===== config.mk =====
export PLATFORM = asap7
export DESIGN_NAME = counter_ctrl_flat
export DESIGN_NICKNAME = d
export VERILOG_FILES = /design/src/rtl/counter_ctrl_pkg.sv /design/src/rtl/counter_ctrl_if.sv /design/src/rtl/counter_ctrl.sv /design/src/flat_wrapper.sv
export SDC_FILE = /design/constraint.sdc
export NUM_CORES = 1
export LEC_CHECK = 0
export ABC_CLOCK_PERIOD_IN_PS = 200
export BUFFER_PORTS_ARGS = -buffer_cell BUFx2_ASAP7_75t_R
export CAP_MARGIN = 20
export CORE_MARGIN = 2
export CORE_UTILIZATION = 54
export CORNER = BC
export CTS_CLUSTER_DIAMETER = 5
export DETAILED_ROUTE_END_ITERATION = 10
export PLACE_DENSITY = 0.76
export SLEW_MARGIN = 15
export SYNTH_ARGS = -nofsm -noshare
export SYNTH_HDL_FRONTEND = slang
export SYNTH_SLANG_ARGS = --single-unit

===== constraint.sdc =====
# times in ps, capacitances in fF
create_clock -name clk -period 200 [get_ports clk]
set_input_delay 20 -clock clk [delete_from_list [all_inputs] [get_ports clk]]
set_output_delay 20 -clock clk [all_outputs]
set_load 1 [all_outputs]

===== src/rtl/counter_ctrl_pkg.sv =====
// Shared types for the counter command sequencer: command opcodes and FSM states.
package counter_ctrl_pkg;

  typedef enum logic [1:0] {
    OP_NOP  = 2'b00,
    OP_LOAD = 2'b01,
    OP_UP   = 2'b10,
    OP_DOWN = 2'b11
  } cmd_op_e;

  typedef enum logic [1:0] {
    ST_IDLE  = 2'b00,
    ST_LOAD  = 2'b01,
    ST_COUNT = 2'b10
  } ctrl_state_e;

endpackage


===== src/rtl/counter_ctrl_if.sv =====
// Command handshake into counter_ctrl: one command per valid/ready transfer.
interface counter_ctrl_if #(
  parameter int WIDTH = 8
);
  import counter_ctrl_pkg::*;

  logic             cmd_valid;
  logic             cmd_ready;
  cmd_op_e          cmd_op;
  logic [WIDTH-1:0] cmd_arg;
  logic             cmd_sat;

  modport master (
    output cmd_valid, cmd_op, cmd_arg, cmd_sat,
    input  cmd_ready
  );

  modport slave (
    input  cmd_valid, cmd_op, cmd_arg, cmd_sat,
    output cmd_ready
  );

endinterface


===== src/rtl/counter_ctrl.sv =====
// Command sequencer driving an up/down counter's load_n/data_load/up_down/ce,
// with saturating early stop from the counter's max/zero flags and abort.
module counter_ctrl
  import counter_ctrl_pkg::*;
#(
  parameter int WIDTH = 8
) (
  input  logic             clk,
  input  logic             rst_n,
  counter_ctrl_if.slave    cmd,
  input  logic             abort,
  output logic             load_n,
  output logic [WIDTH-1:0] data_load,
  output logic             up_down,
  output logic             ce,
  input  logic             max_count,
  input  logic             zero_flag,
  output logic             busy,
  output logic             done,
  output logic             sat_hit,
  output logic             aborted,
  output logic [WIDTH-1:0] steps_done
);

  ctrl_state_e      state_q;
  cmd_op_e          op_q;
  logic [WIDTH-1:0] arg_q;
  logic             sat_q;
  logic [WIDTH-1:0] remaining_q;
  logic [WIDTH-1:0] steps_q;
  logic             done_q;
  logic             sat_hit_q;
  logic             aborted_q;

  logic in_count;
  logic count_up;
  logic stop;

  assign in_count = (state_q == ST_COUNT);
  assign count_up = (op_q == OP_UP);
  // Flags reflect the counter value in this cycle, so stopping here never overshoots.
  assign stop     = sat_q & (count_up ? max_count : zero_flag);

  // Counter-side outputs decode the registered state so an async reset drops ce at once.
  assign load_n    = (state_q != ST_LOAD);
  assign data_load = (state_q == ST_LOAD) ? arg_q : '0;
  assign up_down   = in_count & count_up;
  assign ce        = in_count & ~stop & ~abort;

  assign cmd.cmd_ready = (state_q == ST_IDLE);
  assign busy          = (state_q != ST_IDLE);
  assign done          = done_q;
  assign sat_hit       = sat_hit_q;
  assign aborted       = aborted_q;
  assign steps_done    = steps_q;

  // NOTE: every register here uses <= so all updates see the pre-edge values,
  // letting remaining_q==1 and the state change be decided from the same snapshot.
  always_ff @(posedge clk or negedge rst_n) begin
    if (!rst_n) begin
      state_q     <= ST_IDLE;
      op_q        <= OP_NOP;
      arg_q       <= '0;
      sat_q       <= 1'b0;
      remaining_q <= '0;
      steps_q     <= '0;
      done_q      <= 1'b0;
      sat_hit_q   <= 1'b0;
      aborted_q   <= 1'b0;
    end else begin
      done_q    <= 1'b0;
      sat_hit_q <= 1'b0;
      aborted_q <= 1'b0;

      case (state_q)
        ST_IDLE: begin
          if (cmd.cmd_valid) begin
            op_q    <= cmd.cmd_op;
            arg_q   <= cmd.cmd_arg;
            sat_q   <= cmd.cmd_sat;
            steps_q <= '0;
            case (cmd.cmd_op)
              OP_NOP:  done_q  <= 1'b1;
              OP_LOAD: state_q <= ST_LOAD;
              default: begin
                if (cmd.cmd_arg == '0) begin
                  done_q <= 1'b1;
                end else begin
                  state_q     <= ST_COUNT;
                  remaining_q <= cmd.cmd_arg;
                end
              end
            endcase
          end
        end

        ST_LOAD: begin
          state_q <= ST_IDLE;
          done_q  <= 1'b1;
        end

        ST_COUNT: begin
          if (abort) begin
            state_q   <= ST_IDLE;
            aborted_q <= 1'b1;
          end else if (stop) begin
            state_q   <= ST_IDLE;
            done_q    <= 1'b1;
            sat_hit_q <= 1'b1;
          end else begin
            remaining_q <= remaining_q - 1'b1;
            steps_q     <= steps_q + 1'b1;
            if (remaining_q == WIDTH'(1)) begin
              state_q <= ST_IDLE;
              done_q  <= 1'b1;
            end
          end
        end

        default: state_q <= ST_IDLE;
      endcase
    end
  end

endmodule


===== src/flat_wrapper.sv =====
// flat-port wrapper written by rule: the top's interface ports become plain ports
module counter_ctrl_flat import counter_ctrl_pkg::*;
#(
  parameter int WIDTH = 8
)
  (clk, rst_n, abort, load_n, data_load, up_down, ce, max_count, zero_flag, busy, done, sat_hit, aborted, steps_done, cmd_cmd_valid, cmd_cmd_op, cmd_cmd_arg, cmd_cmd_sat, cmd_cmd_ready);
  counter_ctrl_if #(.WIDTH(WIDTH)) cmd_i ();
  input  logic clk;
  input  logic rst_n;
  input  logic abort;
  output logic load_n;
  output logic [WIDTH-1:0] data_load;
  output logic up_down;
  output logic ce;
  input  logic max_count;
  input  logic zero_flag;
  output logic busy;
  output logic done;
  output logic sat_hit;
  output logic aborted;
  output logic [WIDTH-1:0] steps_done;
  input wire logic [$bits(cmd_i.cmd_valid)-1:0] cmd_cmd_valid;
  input wire logic [$bits(cmd_i.cmd_op)-1:0] cmd_cmd_op;
  input wire logic [$bits(cmd_i.cmd_arg)-1:0] cmd_cmd_arg;
  input wire logic [$bits(cmd_i.cmd_sat)-1:0] cmd_cmd_sat;
  output wire logic [$bits(cmd_i.cmd_ready)-1:0] cmd_cmd_ready;
  assign cmd_i.cmd_valid = cmd_cmd_valid;
  assign cmd_i.cmd_op = cmd_cmd_op;
  assign cmd_i.cmd_arg = cmd_cmd_arg;
  assign cmd_i.cmd_sat = cmd_cmd_sat;
  assign cmd_cmd_ready = cmd_i.cmd_ready;
  counter_ctrl #(.WIDTH(WIDTH)) u_core (.clk(clk), .rst_n(rst_n), .cmd(cmd_i), .abort(abort), .load_n(load_n), .data_load(data_load), .up_down(up_down), .ce(ce), .max_count(max_count), .zero_flag(zero_flag), .busy(busy), .done(done), .sat_hit(sat_hit), .aborted(aborted), .steps_done(steps_done));
endmodule

Word level (Yosys, flattened, before mapping)
Cells that the tools add are included.

Register bits: 32. Input bits: 17. Word-level logic and storage cells: 72.

Add/sub/neg operators: 2. Equality and inequality tests: 14. Mux-type cells: 31. Bitwise gates (word level): 6. Reductions and logical operators: 10.

Operators by type and width (count): two-way mux 8 bit (9); one-hot mux 8 bit (2 select lines) (2); inequality test 2 bit (second input constant) (6); two-way mux 1 bit (11); two-way mux 2 bit (5); adder 8 x 1 -> 8 bit (second input constant) (1); equality test 8 x 1 -> 1 bit (second input constant) (1); logical NOT 8 bit (1); one-hot mux 2 bit (2 select lines) (2); AND reduction 4 bit (2); subtractor 8 x 1 -> 8 bit (second input constant) (1); AND reduction 6 bit (1); bitwise AND 1 bit (4); equality test 2 x 1 -> 1 bit (second input constant) (2); equality test 2 bit (second input constant) (2); logical NOT 2 bit (2); inequality test 4 bit (second input constant) (1); nonzero test 2 bit (2); inequality test 3 bit (second input constant) (1); one-hot mux 1 bit (3 select lines) (1); inequality test 2 x 1 -> 1 bit (second input constant) (1); inverter 1 bit (2); one-hot mux 1 bit (2 select lines) (1); AND reduction 2 bit (1); OR reduction 2 bit (1).

Logic depth before layout (Yosys ltp)
Gate-level depths: netlist of run 1.

Word-level depth: 6. Depth in mapped cells: 7. Depth with buffers taken out: 5.

Least setup slack after synthesis of run 1
Ideal clock, no wire load.

Path type: reg-to-reg. Start: register u_core.steps_q[1], in the netlist u_core.steps_done[1]. End: register u_core.steps_q[7], in the netlist u_core.steps_done[7]. Arrival time: 176.0 ps. Setup slack: 9.0 ps. Stages on the path, launching flop included: 6. Path buffers: 0. Clock period less this slack: 191.0 ps. Cell sequence: DFFASRHQNx1 > OR4x2 > OR3x1 > OR2x2 > OR5x1 > OAI21x1.

Word-level cells in the longest chain between the ends: 4.

RTL lines: start, declared (RTL line counter_ctrl.sv:30) `logic [WIDTH-1:0] steps_q;`; start signal, assigned (RTL line counter_ctrl.sv:112) `steps_q <= steps_q + 1'b1;`; adder 8 x 1 -> 8 bit (RTL line counter_ctrl.sv:112); two-way mux 8 bit (RTL line counter_ctrl.sv:106) `end else if (stop) begin`; two-way mux 8 bit (RTL line counter_ctrl.sv:103) `if (abort) begin`; one-hot mux 8 bit (2 select lines) (RTL line counter_ctrl.sv:75) `case (state_q)`.

Every way passes these cells. The select of a mux whose other input is x is not followed. A chain may end at the register's enable or synchronous reset.

Worst setup path in the final report of run 1
Start: register u_core.state_q[1]. End: register u_core.steps_q[1], in the netlist u_core.steps_done[1].

Word-level cells in the longest chain between the ends: 3. Elaborated cells between the ends (all ways): 8. Those cells by class: eq/ne: 4; mux: 1; reduce/logical: 3.

RTL lines: start, declared (RTL line counter_ctrl.sv:25) `ctrl_state_e state_q;`; start signal, assigned (RTL line counter_ctrl.sv:61) `state_q <= ST_IDLE;`; start signal, assigned (RTL line counter_ctrl.sv:84) `OP_LOAD: state_q <= ST_LOAD;`; start signal, assigned (RTL line counter_ctrl.sv:89) `state_q <= ST_COUNT;`; equality test 2 bit / logical NOT 2 bit (equally long branches) (RTL line counter_ctrl.sv:75); inequality test 2 bit (no source line) / nonzero test 2 bit (equally long branches); AND reduction 4 bit (no source line).

Parallel ways exist; a longest one is shown, timed or not.

==> results.py, run 1 <==
metrics = {
    "power_and_ir_drop": {
        "switchingPower_w": 0.000318,
        "power.density_nw_per_um2": 23600,
        "switching_share": 0.373,
        "power_frac_comb": 0.435,
        "seq_power_share": 0.392,
        "clock_power_share": 0.173,
        "p_int_w": 0.000534,
        "p_leak_nw": 18.4,
        "p_total_w": 0.000852,
        "peakVddDrop_v": 0.00502,
    },
    "placed_design": {
        "dp_cells": 322,
        "hpwl_microns": 481,
        "numPortBuffers": 40,
        "placedInstanceArea_sq_um": 33.7,
        "routabilityCongestion": 0.540,
    },
    "worst_setup_path": {
        "crit_arrival_ps": 219,
        "startpoint_type": "flip-flop",
        "cp_slowest_cell": "DFFASRHQNx1",
        "crit_fanout": 14,
        "critPathBufInv": 1,
        "cp_top_family": "simple AND/OR/NAND/NOR gates",
        "crit_type": "reg -> reg",
        "cp_num_cells": 5,
        "critPathCaptureType": "flip-flop",
        "cp.required_ps": 223,
        "critPathMaxStageDelay_ps": 50,
        "r2r_cells": 5,
        "crit_chain": "BUFx3, AND3x4, AO31x2, AND5x1, AO21x1",
    },
    "floorplan": {
        "placementRows": 25,
        "dieArea_sq_um": 125,
        "pin_count": 41,
        "die_x_microns": 11.2,
        "core-area_sq_um": 47.7,
        "initial_utilization": 0.580,
        "dieHeight_microns": 11.2,
    },
    "sta": {
        "relSlewSlack": 0.654,
        "clock-skew-final_ps": 2.98,
        "period_minus_slack_ps": 196,
        "fin_crit_sh": 0.979,
        "drv_slew": 0,
        "setup_viol_count_final": 0,
        "hold_viol_final": 0,
        "worst-slew-pin-transition_ps": 111,
        "rsz0062_at_grt": "true",
        "max_freq_mhz": 5110,
    },
    "synth": {
        "synth_warnings": 1,
        "yosysTopAreaCellShare": 0.438,
        "synth.most_common_cell": "DFFASRHQNx1",
        "netlist_area_sq_um": 27.7,
        "syn_area_per_cell_sq_um": 0.141,
        "synthTopCellsByArea": "DFFASRHQNx1 44%, NOR2x1 6.3%, AND3x1 4.4%",
        "yosys_register_bits": 32,
        "synthTopCellsByCount": "32 x DFFASRHQNx1, 25 x INVx1, 20 x NOR2x1, 14 x AND3x1, 13 x AO21x1",
        "synthCells": 197,
        "post_synth_num_cell_types": 31,
        "synth_flop_cell": "DFFASRHQNx1",
        "yosysTopAreaCell": "DFFASRHQNx1",
        "synth_seq_area_share": 0.438,
        "async_reset_ff_frac": 1.00,
    },
    "drt": {
        "route.final.wire_length_microns": 622,
        "drtIter0Drc": 69,
        "dr.pass1.iters": 3,
        "vias": 2178,
        "m2_length_microns": 218,
        "wl_per_cell_microns": 1.78,
        "dr_wl_m4_microns": 65,
        "drc": 0,
        "vias_per_cell": 6.24,
        "m3_wirelength_microns": 315,
        "ant_nets": 0,
    },
    "clock_network": {
        "cts_sinks": 32,
        "cts_tree": "built",
        "cts.clk_slew.worst_paths_ps": 22,
        "clock_latency_ps": 37,
        "cts_max_level": 2,
        "cts-buffers-inserted": 5,
        "cts.path.max_buffers": 2,
        "cts-root-buf": "BUFx2",
    },
    "global_route": {
        "grt_pass1_vias": 2048,
        "grt_util_all_layers": 0.0636,
        "grt_max_degree": 33,
        "overflow": 0,
        "grt_pass1_wl_mm": 1.03,
    },
    "final_layout": {
        "finalNonFillerCells": 349,
        "fin_nets": 315,
        "fin_area_sq_um": 36.1,
        "diodes": 0,
        "drive_gt1_frac": 0.401,
        "fin_util": 0.755,
        "synthToLayoutAreaGrowth_pct": 30.1,
    },
    "job": {
        "drv_cap": 0,
    },
    "outcome": {
        "status": "completed",
    },
    "min_path": {
        "hp-class": "in -> async",
    },
}
[layout make-up]
cell class | count | area [sq um]
multi-input cells | 130 | 13.7
flip-flops and latches | 32 | 12.1
fillers | 261 | 11.7
repair buffers | 71 | 5.45
well taps | 50 | 1.46
tie cells | 32 | 1.40
inverters | 26 | 1.18
clock buffers | 8 | 0.685
[repair_timing]
| action | in CTS | in global routing |
|---|---|---|
| pin swaps | 2 | 2 |
| setup endpoints to repair | 10 | 9 |
| hold buffers | 12 | 1 |
| hold endpoints to repair | 22 | 1 |
| gates resized for setup | 2 | 3 |
| setup buffers | 3 | 3 |
[worst paths after layout]
path | slack, ps | startpoint | end
min in group clk | 7 | cmd_cmd_sat | u_core.sat_q$_DFFE_PN0P_
min | 5 | rst_n | u_core.steps_done[7]$_DFFE_PN0P_
max reg2reg | 4 | u_core.state_q[1]$_DFFE_PN0P_ | u_core.steps_done[1]$_DFFE_PN0P_
max | 4 | u_core.state_q[1]$_DFFE_PN0P_ | u_core.steps_done[1]$_DFFE_PN0P_
max in group asynchronous | 165 | rst_n | u_core.state_q[0]$_DFFE_PN0P_
min reg2reg | 41 | u_core.steps_done[6]$_DFFE_PN0P_ | u_core.steps_done[6]$_DFFE_PN0P_
[through the flow]
stage	setup WS, ps	TNS [ps]	hold WS, ps
CTS	1.27	0	1.11
global placement	12.4	0	34.3
floorplan	9.00	0	3.10
detailed placement	9.71	0	34.3
finish	4.21	0	4.88
global route	-0.485	-0.485	5.50
[kinds of logic after synthesis]
| family | after synthesis | synth area share |
|---|---|---|
| buffers and inverters | 34 | 0.0694 |
| other | 1 | 0.00158 |
| DFF | 32 | 0.438 |
| AOI/OAI and AO/OA | 50 | 0.210 |
| and+or+nand+nor | 80 | 0.281 |
[cells in the final DEF, fill, tap and decap left out, types with 3 or more instances in the layout]
cell type    instances
OR5x1                3
OR2x2                4
OA211x2              7
AOI21x1              6
AO21x1              13
NAND2x2              3
BUFx2               59
DFFASRHQNx1         32
OR3x1                5
OA21x2               6
AND3x1              14
OR4x1                4
OAI21x1              6
OAI22x1              7
TIEHIx1             32
AND4x1               7
NOR2x1              20
INVx1               24
BUFx3               19
AND2x2               8
OR4x2                3
[routing by layer]
metal  global-route usage  up-vias  part of all wire
M1                      -      863                 -
M2                  0.133     1160              0.35
M3                  0.131      131              0.51
M4                 0.0268       24              0.10
M5                 0.0176        0             0.037
M6                      0        0                 0
M7                      0        -                 0
[registers in the layout, indices dropped and copies added, names as in the netlist]
register and count:
u_core.aborted 1, u_core.sat_hit 1, u_core.sat_q 1, u_core.op_q 2
u_core.state_q 2, u_core.arg_q 8, u_core.done 1, u_core.remaining_q 8
u_core.steps_done 8
[power groups by stage]
stage | clock [W] | sequential, W | combinational, W
after floorplan | 0 | 0.000348 | 0.000254
after global placement | 0 | 0.000339 | 0.000351
after detailed placement | 0 | 0.000339 | 0.000354
after CTS | 0.000148 | 0.000333 | 0.000366
after global routing | 0.000157 | 0.000338 | 0.000387
final | 0.000148 | 0.000334 | 0.000371
Note: power is estimated with default switching activity, not from simulation.
==> run 2: changes to the inputs <==
Settings changed: ABC_CLOCK_PERIOD_IN_PS 200 to 250.
Clock period 200 ps to 250 ps, I/O delays scaled along.
==> results.py, run 2 (synthesis results as in run 1) <==
metrics = {
    "outcome": {
        "status": "completed",
    },
    "power_and_ir_drop": {
        "peakVddDrop_v": 0.00360,
        "power.density_nw_per_um2": 19100,
        "p_leak_nw": 16.1,
    },
    "sta": {
        "period_minus_slack_ps": 228,
        "worst-slew-pin-transition_ps": 107,
        "max_freq_mhz": 4390,
        "worst_slack_ps": 22.5,
        "hold_viol_final": 0,
        "relSlewSlack": 0.664,
        "fin_crit_sh": 0.910,
        "rsz0062_at_grt": "false",
        "setup_viol_count_final": 0,
        "clock-skew-final_ps": 2.57,
        "drv_slew": 0,
        "fin_hold_ws_ps": 0.704,
        "tns_ps": 0,
    },
    "global_route": {
        "overflow": 0,
        "grt_pass1_vias": 1939,
        "grt_pass1_wl_microns": 954,
        "grt_max_degree": 33,
        "grt_util_all_layers": 0.0588,
    },
    "placed_design": {
        "placedInstanceArea_sq_um": 32.9,
        "numPortBuffers": 40,
        "hpwl_microns": 455,
        "routabilityCongestion": 0.538,
        "place_ws_ps": 52.3,
    },
    "clock_network": {
        "cts_tree": "built",
        "cts-root-buf": "BUFx2",
        "hold_buffers": 1,
        "cts.path.max_buffers": 2,
        "cts_sinks": 32,
        "cts.clk_slew.worst_paths_ps": 21,
        "cts_setup_buffers": 0,
        "cts-buffers-inserted": 5,
        "cts_resized": 0,
        "cts_max_level": 2,
        "clock_latency_ps": 37,
    },
    "floorplan": {
        "dieArea_sq_um": 125,
        "dieHeight_microns": 11.2,
        "initial_utilization": 0.580,
        "placementRows": 25,
        "die_x_microns": 11.2,
        "pin_count": 41,
        "core-area_sq_um": 47.7,
    },
    "worst_setup_path": {
        "r2r_cells": 5,
        "timing.rr.end": "u_core.steps_done[7]$_DFFE_PN0P_",
        "critPathBufInv": 3,
        "crit_arrival_ps": 203,
        "crit_fanout": 8,
        "critPathCaptureType": "output pin",
        "reg2reg_from": "u_core.steps_done[1]$_DFFE_PN0P_",
        "cp_top_family": "flip-flops",
        "cp_slowest_cell": "DFFASRHQNx1",
        "regToRegSetupSlack_ps": 47,
        "cp.required_ps": 225,
        "critPathMaxStageDelay_ps": 61,
        "crit_chain": "INVx3, NAND2x1, OR4x2, INVx1, BUFx2",
        "crit_type": "reg -> out",
        "startpoint_type": "flip-flop",
    },
    "drt": {
        "vias": 2080,
        "drc": 0,
        "route.final.wire_length_microns": 588,
        "drtIter0Drc": 89,
        "wl_per_cell_microns": 1.82,
        "ant_nets": 0,
        "vias_per_cell": 6.44,
        "dr.pass1.iters": 3,
    },
    "final_layout": {
        "final_cell_mix": "50 x BUFx2, 32 x DFFASRHQNx1, 32 x TIEHIx1",
        "mostFrequentLayoutCell": "BUFx2",
        "fin_area_sq_um": 33.8,
        "drive_gt1_frac": 0.330,
        "synthToLayoutAreaGrowth_pct": 21.8,
        "diodes": 0,
        "fin_nets": 289,
    },
    "job": {
        "drv_cap": 0,
    },
    "min_path": {
        "hp-class": "in -> async",
    },
}
## run 2: cell count changes in the layout (fill, tap and decap cells not counted)
cell     delta
AND4x1      +1
AND4x2      -1
BUFx2       -9
BUFx3      -17
INVx1       +1
INVx2       -1
NAND2x1     +2
NAND2x2     -2
## run 2: final cells by class
| type | count | area [sq um] |
|---|---|---|
| clock buffers | 8 | 0.685 |
| inverters | 26 | 1.17 |
| well taps | 50 | 1.46 |
| multi-input cells | 130 | 13.6 |
| tie cells | 32 | 1.40 |
| flip-flops and latches | 32 | 12.1 |
| fillers | 280 | 14.0 |
| repair buffers | 45 | 3.31 |
## run 2: how the worst max path moves through the flow
stage                                           startpoint                               end  cells after the start
after global placement    u_core.steps_done[1]$_DFFE_PN0P_  u_core.steps_done[7]$_DFFE_PN0P_                      5
after CTS                    u_core.state_q[1]$_DFFE_PN0P_                                ce                      5
final                        u_core.state_q[1]$_DFFE_PN0P_                                ce                      5
after global routing         u_core.state_q[1]$_DFFE_PN0P_                                ce                      5
after floorplan           u_core.steps_done[1]$_DFFE_PN0P_  u_core.steps_done[7]$_DFFE_PN0P_                      5
after detailed placement  u_core.steps_done[1]$_DFFE_PN0P_  u_core.steps_done[7]$_DFFE_PN0P_                      5
## run 2: report_power, final
group | total, W | internal, W | switching, W
Clock | 0.000118 | 0.0000549 | 0.0000630
Combinational | 0.000240 | 0.000119 | 0.000120
Sequential | 0.000286 | 0.000223 | 0.0000625
Total | 0.000643 | 0.000397 | 0.000246
## run 2: routing by layer
layer,track usage,wire length (microns),up-vias
M7,0,0,-
M6,0,0,0
M5,0.0189,26,0
M4,0.0245,62,25
M3,0.116,280,127
M2,0.126,218,1117
M1,-,-,811
## run 2: per-stage QoR
step / instances / util / power (W)
global route: 323 / 0.707 / 0.000666
floorplan: 228 / - / 0.000482
finish: 323 / 0.707 / 0.000643
CTS: 321 / 0.704 / 0.000643
detailed placement: 312 / 0.688 / 0.000528
global placement: 312 / 0.688 / 0.000527
## run 2: worst reg2reg max path: stages, from the launching register on
cell and delay, ps:
DFFASRHQNx1 59, OR4x2 43, OR3x1 28, OR2x2 19, OR5x1 35, OAI21x1 7
==> run 3: changes to the inputs <==
Settings changed: ABC_AREA set to 1.
==> results.py, run 3 <==
metrics = {
    "outcome": {
        "status": "completed",
    },
    "worst_setup_path": {
        "critPathMaxStageDelay_ps": 56,
        "critPathMostFrequentCell": "NOR2x1",
        "r2r_cells": 8,
        "startpoint_type": "flip-flop",
        "cp.required_ps": 225,
        "timing.rr.end": "u_core.remaining_q[7]$_DFFE_PN0P_",
        "critPathCaptureType": "output pin",
        "crit_type": "reg -> out",
        "crit_arrival_ps": 214,
        "crit_chain": "INVx2, NAND2x2, NOR2x1, INVx1, NOR2x1, BUFx2",
        "crit_fanout": 12,
        "regToRegSetupSlack_ps": 33,
        "cp_slowest_cell": "DFFASRHQNx1",
        "reg2reg_from": "u_core.state_q[1]$_DFFE_PN0P_",
    },
    "synth": {
        "post_synth_num_cell_types": 25,
        "synth_flop_cell": "DFFASRHQNx1",
        "synthTopCellsByArea": "DFFASRHQNx1 42%, NOR2x1 11%, AO21x1 6.9%",
        "netlist_area_sq_um": 29.1,
        "yosysTopAreaCell": "DFFASRHQNx1",
        "async_reset_ff_frac": 1.00,
        "yosys_register_bits": 32,
        "yosysTopAreaCellShare": 0.417,
        "synthTopCellsByCount": "36 x NOR2x1, 32 x DFFASRHQNx1, 23 x AO21x1, 23 x INVx1, 18 x NAND2x1",
        "synthCells": 212,
        "synth.most_common_cell": "NOR2x1",
        "synth_warnings": 1,
        "syn_area_per_cell_sq_um": 0.137,
        "synth_seq_area_share": 0.417,
    },
    "drt": {
        "drc": 0,
        "wl_per_cell_microns": 1.60,
        "vias_per_cell": 5.84,
        "m3_wirelength_microns": 246,
        "highest_layer": "M5",
        "dr_wl_m4_microns": 56,
        "ant_nets": 0,
        "m2_length_microns": 213,
        "dr.pass1.iters": 3,
        "vias": 2002,
        "route.final.wire_length_microns": 550,
        "drtIter0Drc": 51,
    },
    "clock_network": {
        "cts_resized": 0,
        "cts_sinks": 32,
        "cts_max_level": 2,
        "cts_tree": "built",
        "cts-root-buf": "BUFx2",
        "cts.clk_slew.worst_paths_ps": 22,
        "cts-buffers-inserted": 5,
        "cts.path.max_buffers": 2,
        "clock_latency_ps": 37,
    },
    "sta": {
        "worst-slew-pin-transition_ps": 101,
        "clock-skew-final_ps": 3.29,
        "period_minus_slack_ps": 239,
        "rsz0062_at_grt": "false",
        "worst_slack_ps": 11.1,
        "fin_crit_sh": 0.956,
        "max_freq_mhz": 4190,
        "relSlewSlack": 0.685,
        "hold_viol_final": 0,
        "drv_slew": 0,
        "tns_ps": 0,
        "setup_viol_count_final": 0,
    },
    "floorplan": {
        "pin_count": 41,
        "die_x_microns": 11.3,
        "dieArea_sq_um": 128,
        "core-area_sq_um": 50.8,
        "initial_utilization": 0.572,
        "placementRows": 26,
        "dieHeight_microns": 11.3,
    },
    "power_and_ir_drop": {
        "p_leak_nw": 17.0,
        "power.density_nw_per_um2": 27600,
        "peakVddDrop_v": 0.00509,
    },
    "placed_design": {
        "hpwl_microns": 446,
        "routabilityCongestion": 0.552,
        "dp_cells": 330,
        "numPortBuffers": 40,
        "place_ws_ps": 36.2,
    },
    "final_layout": {
        "finalNonFillerCells": 343,
        "fin_nets": 308,
        "mostFrequentLayoutCell": "BUFx2",
        "final_cell_mix": "49 x BUFx2, 36 x NOR2x1, 32 x DFFASRHQNx1, 32 x TIEHIx1",
        "drive_gt1_frac": 0.302,
        "synthToLayoutAreaGrowth_pct": 21.7,
        "diodes": 0,
    },
    "global_route": {
        "grt_max_degree": 33,
        "overflow": 0,
        "grt_pass1_wl_microns": 884,
        "grt_util_all_layers": 0.0542,
        "grt_pass1_vias": 1841,
    },
    "min_path": {
        "min-delay-start": "cmd_cmd_arg[7]",
        "hp-class": "in -> reg",
        "hold_depth": 2,
        "hold_path_end": "u_core.arg_q[7]$_DFFE_PN0P_",
    },
    "job": {
        "drv_cap": 0,
    },
}
==> run 3: layout make-up <==
| class | instances | area, sq um |
|---|---|---|
| clock buffers | 7 | 0.714 |
| fillers | 273 | 15.4 |
| inverters | 26 | 1.18 |
| multi-input cells | 146 | 14.9 |
| flip-flops and latches | 32 | 12.1 |
| well taps | 52 | 1.52 |
| tie cells | 32 | 1.40 |
| repair buffers | 48 | 3.56 |
==> run 3: report_power, final <==
group	total (W)	internal (W)	switching [W]	leakage [nW]
clock network	0.000125	0.0000627	0.0000625	0.522
logic	0.000505	0.000219	0.000286	12.9
registers	0.000345	0.000269	0.0000764	3.53
==> run 3: how the worst max path moves through the flow <==
stage                                             start                           endpoint  slack, ps
final                     u_core.state_q[1]$_DFFE_PN0P_                                 ce         11
after detailed placement  u_core.state_q[0]$_DFFE_PN0P_  u_core.remaining_q[7]$_DFFE_PN0P_         36
after global placement    u_core.state_q[1]$_DFFE_PN0P_   u_core.steps_done[7]$_DFFE_PN0P_         39
after CTS                 u_core.state_q[0]$_DFFE_PN0P_                                 ce          8
after floorplan           u_core.state_q[0]$_DFFE_PN0P_   u_core.steps_done[7]$_DFFE_PN0P_         61
after global routing      u_core.state_q[1]$_DFFE_PN0P_                                 ce        0.3
==> run 3: what timing repair did <==
action / in CTS / in global routing
hold endpoints to repair: 3 / 1
setup endpoints to repair: 0 / 1
setup buffers: 0 / 2
hold buffers: 3 / 1
==> run 3: cell families after synthesis <==
group           after synthesis  synth area share
simple gates                 88             0.295
compound gates               54             0.194
buf+inv                      33            0.0697
flops                        32             0.417
xor+xnor                      4            0.0221
other cells                   1           0.00151
==> run 3: per-layer routing <==
layer  vias up  GRT usage
M1         798          -
M2        1052      0.122
M3         124     0.0997
M4          28     0.0207
M5           0     0.0239
M6           0          0
M7           -          0
==> run 3: worst max-delay path: cells and delay by family (launching register included) <==
kind / cells / cell delay [ps]
AND/OR/NAND/NOR: 3 / 68
flip-flops: 1 / 56
buffers and inverters: 3 / 51
==> run 3: through the flow <==
stage / power, W / utilization / hold slack (ps) / instance area, sq um
global route: 0.00101 / 0.696 / 0.0991 / 35.4
global placement: 0.000850 / 0.673 / 39.9 / 34.2
CTS: 0.000977 / 0.691 / 1.51 / 35.1
floorplan: 0.000800 / - / 8.10 / 30.4
detailed placement: 0.000854 / 0.673 / 40.0 / 34.2
finish: 0.000975 / 0.696 / 2.11 / 35.4
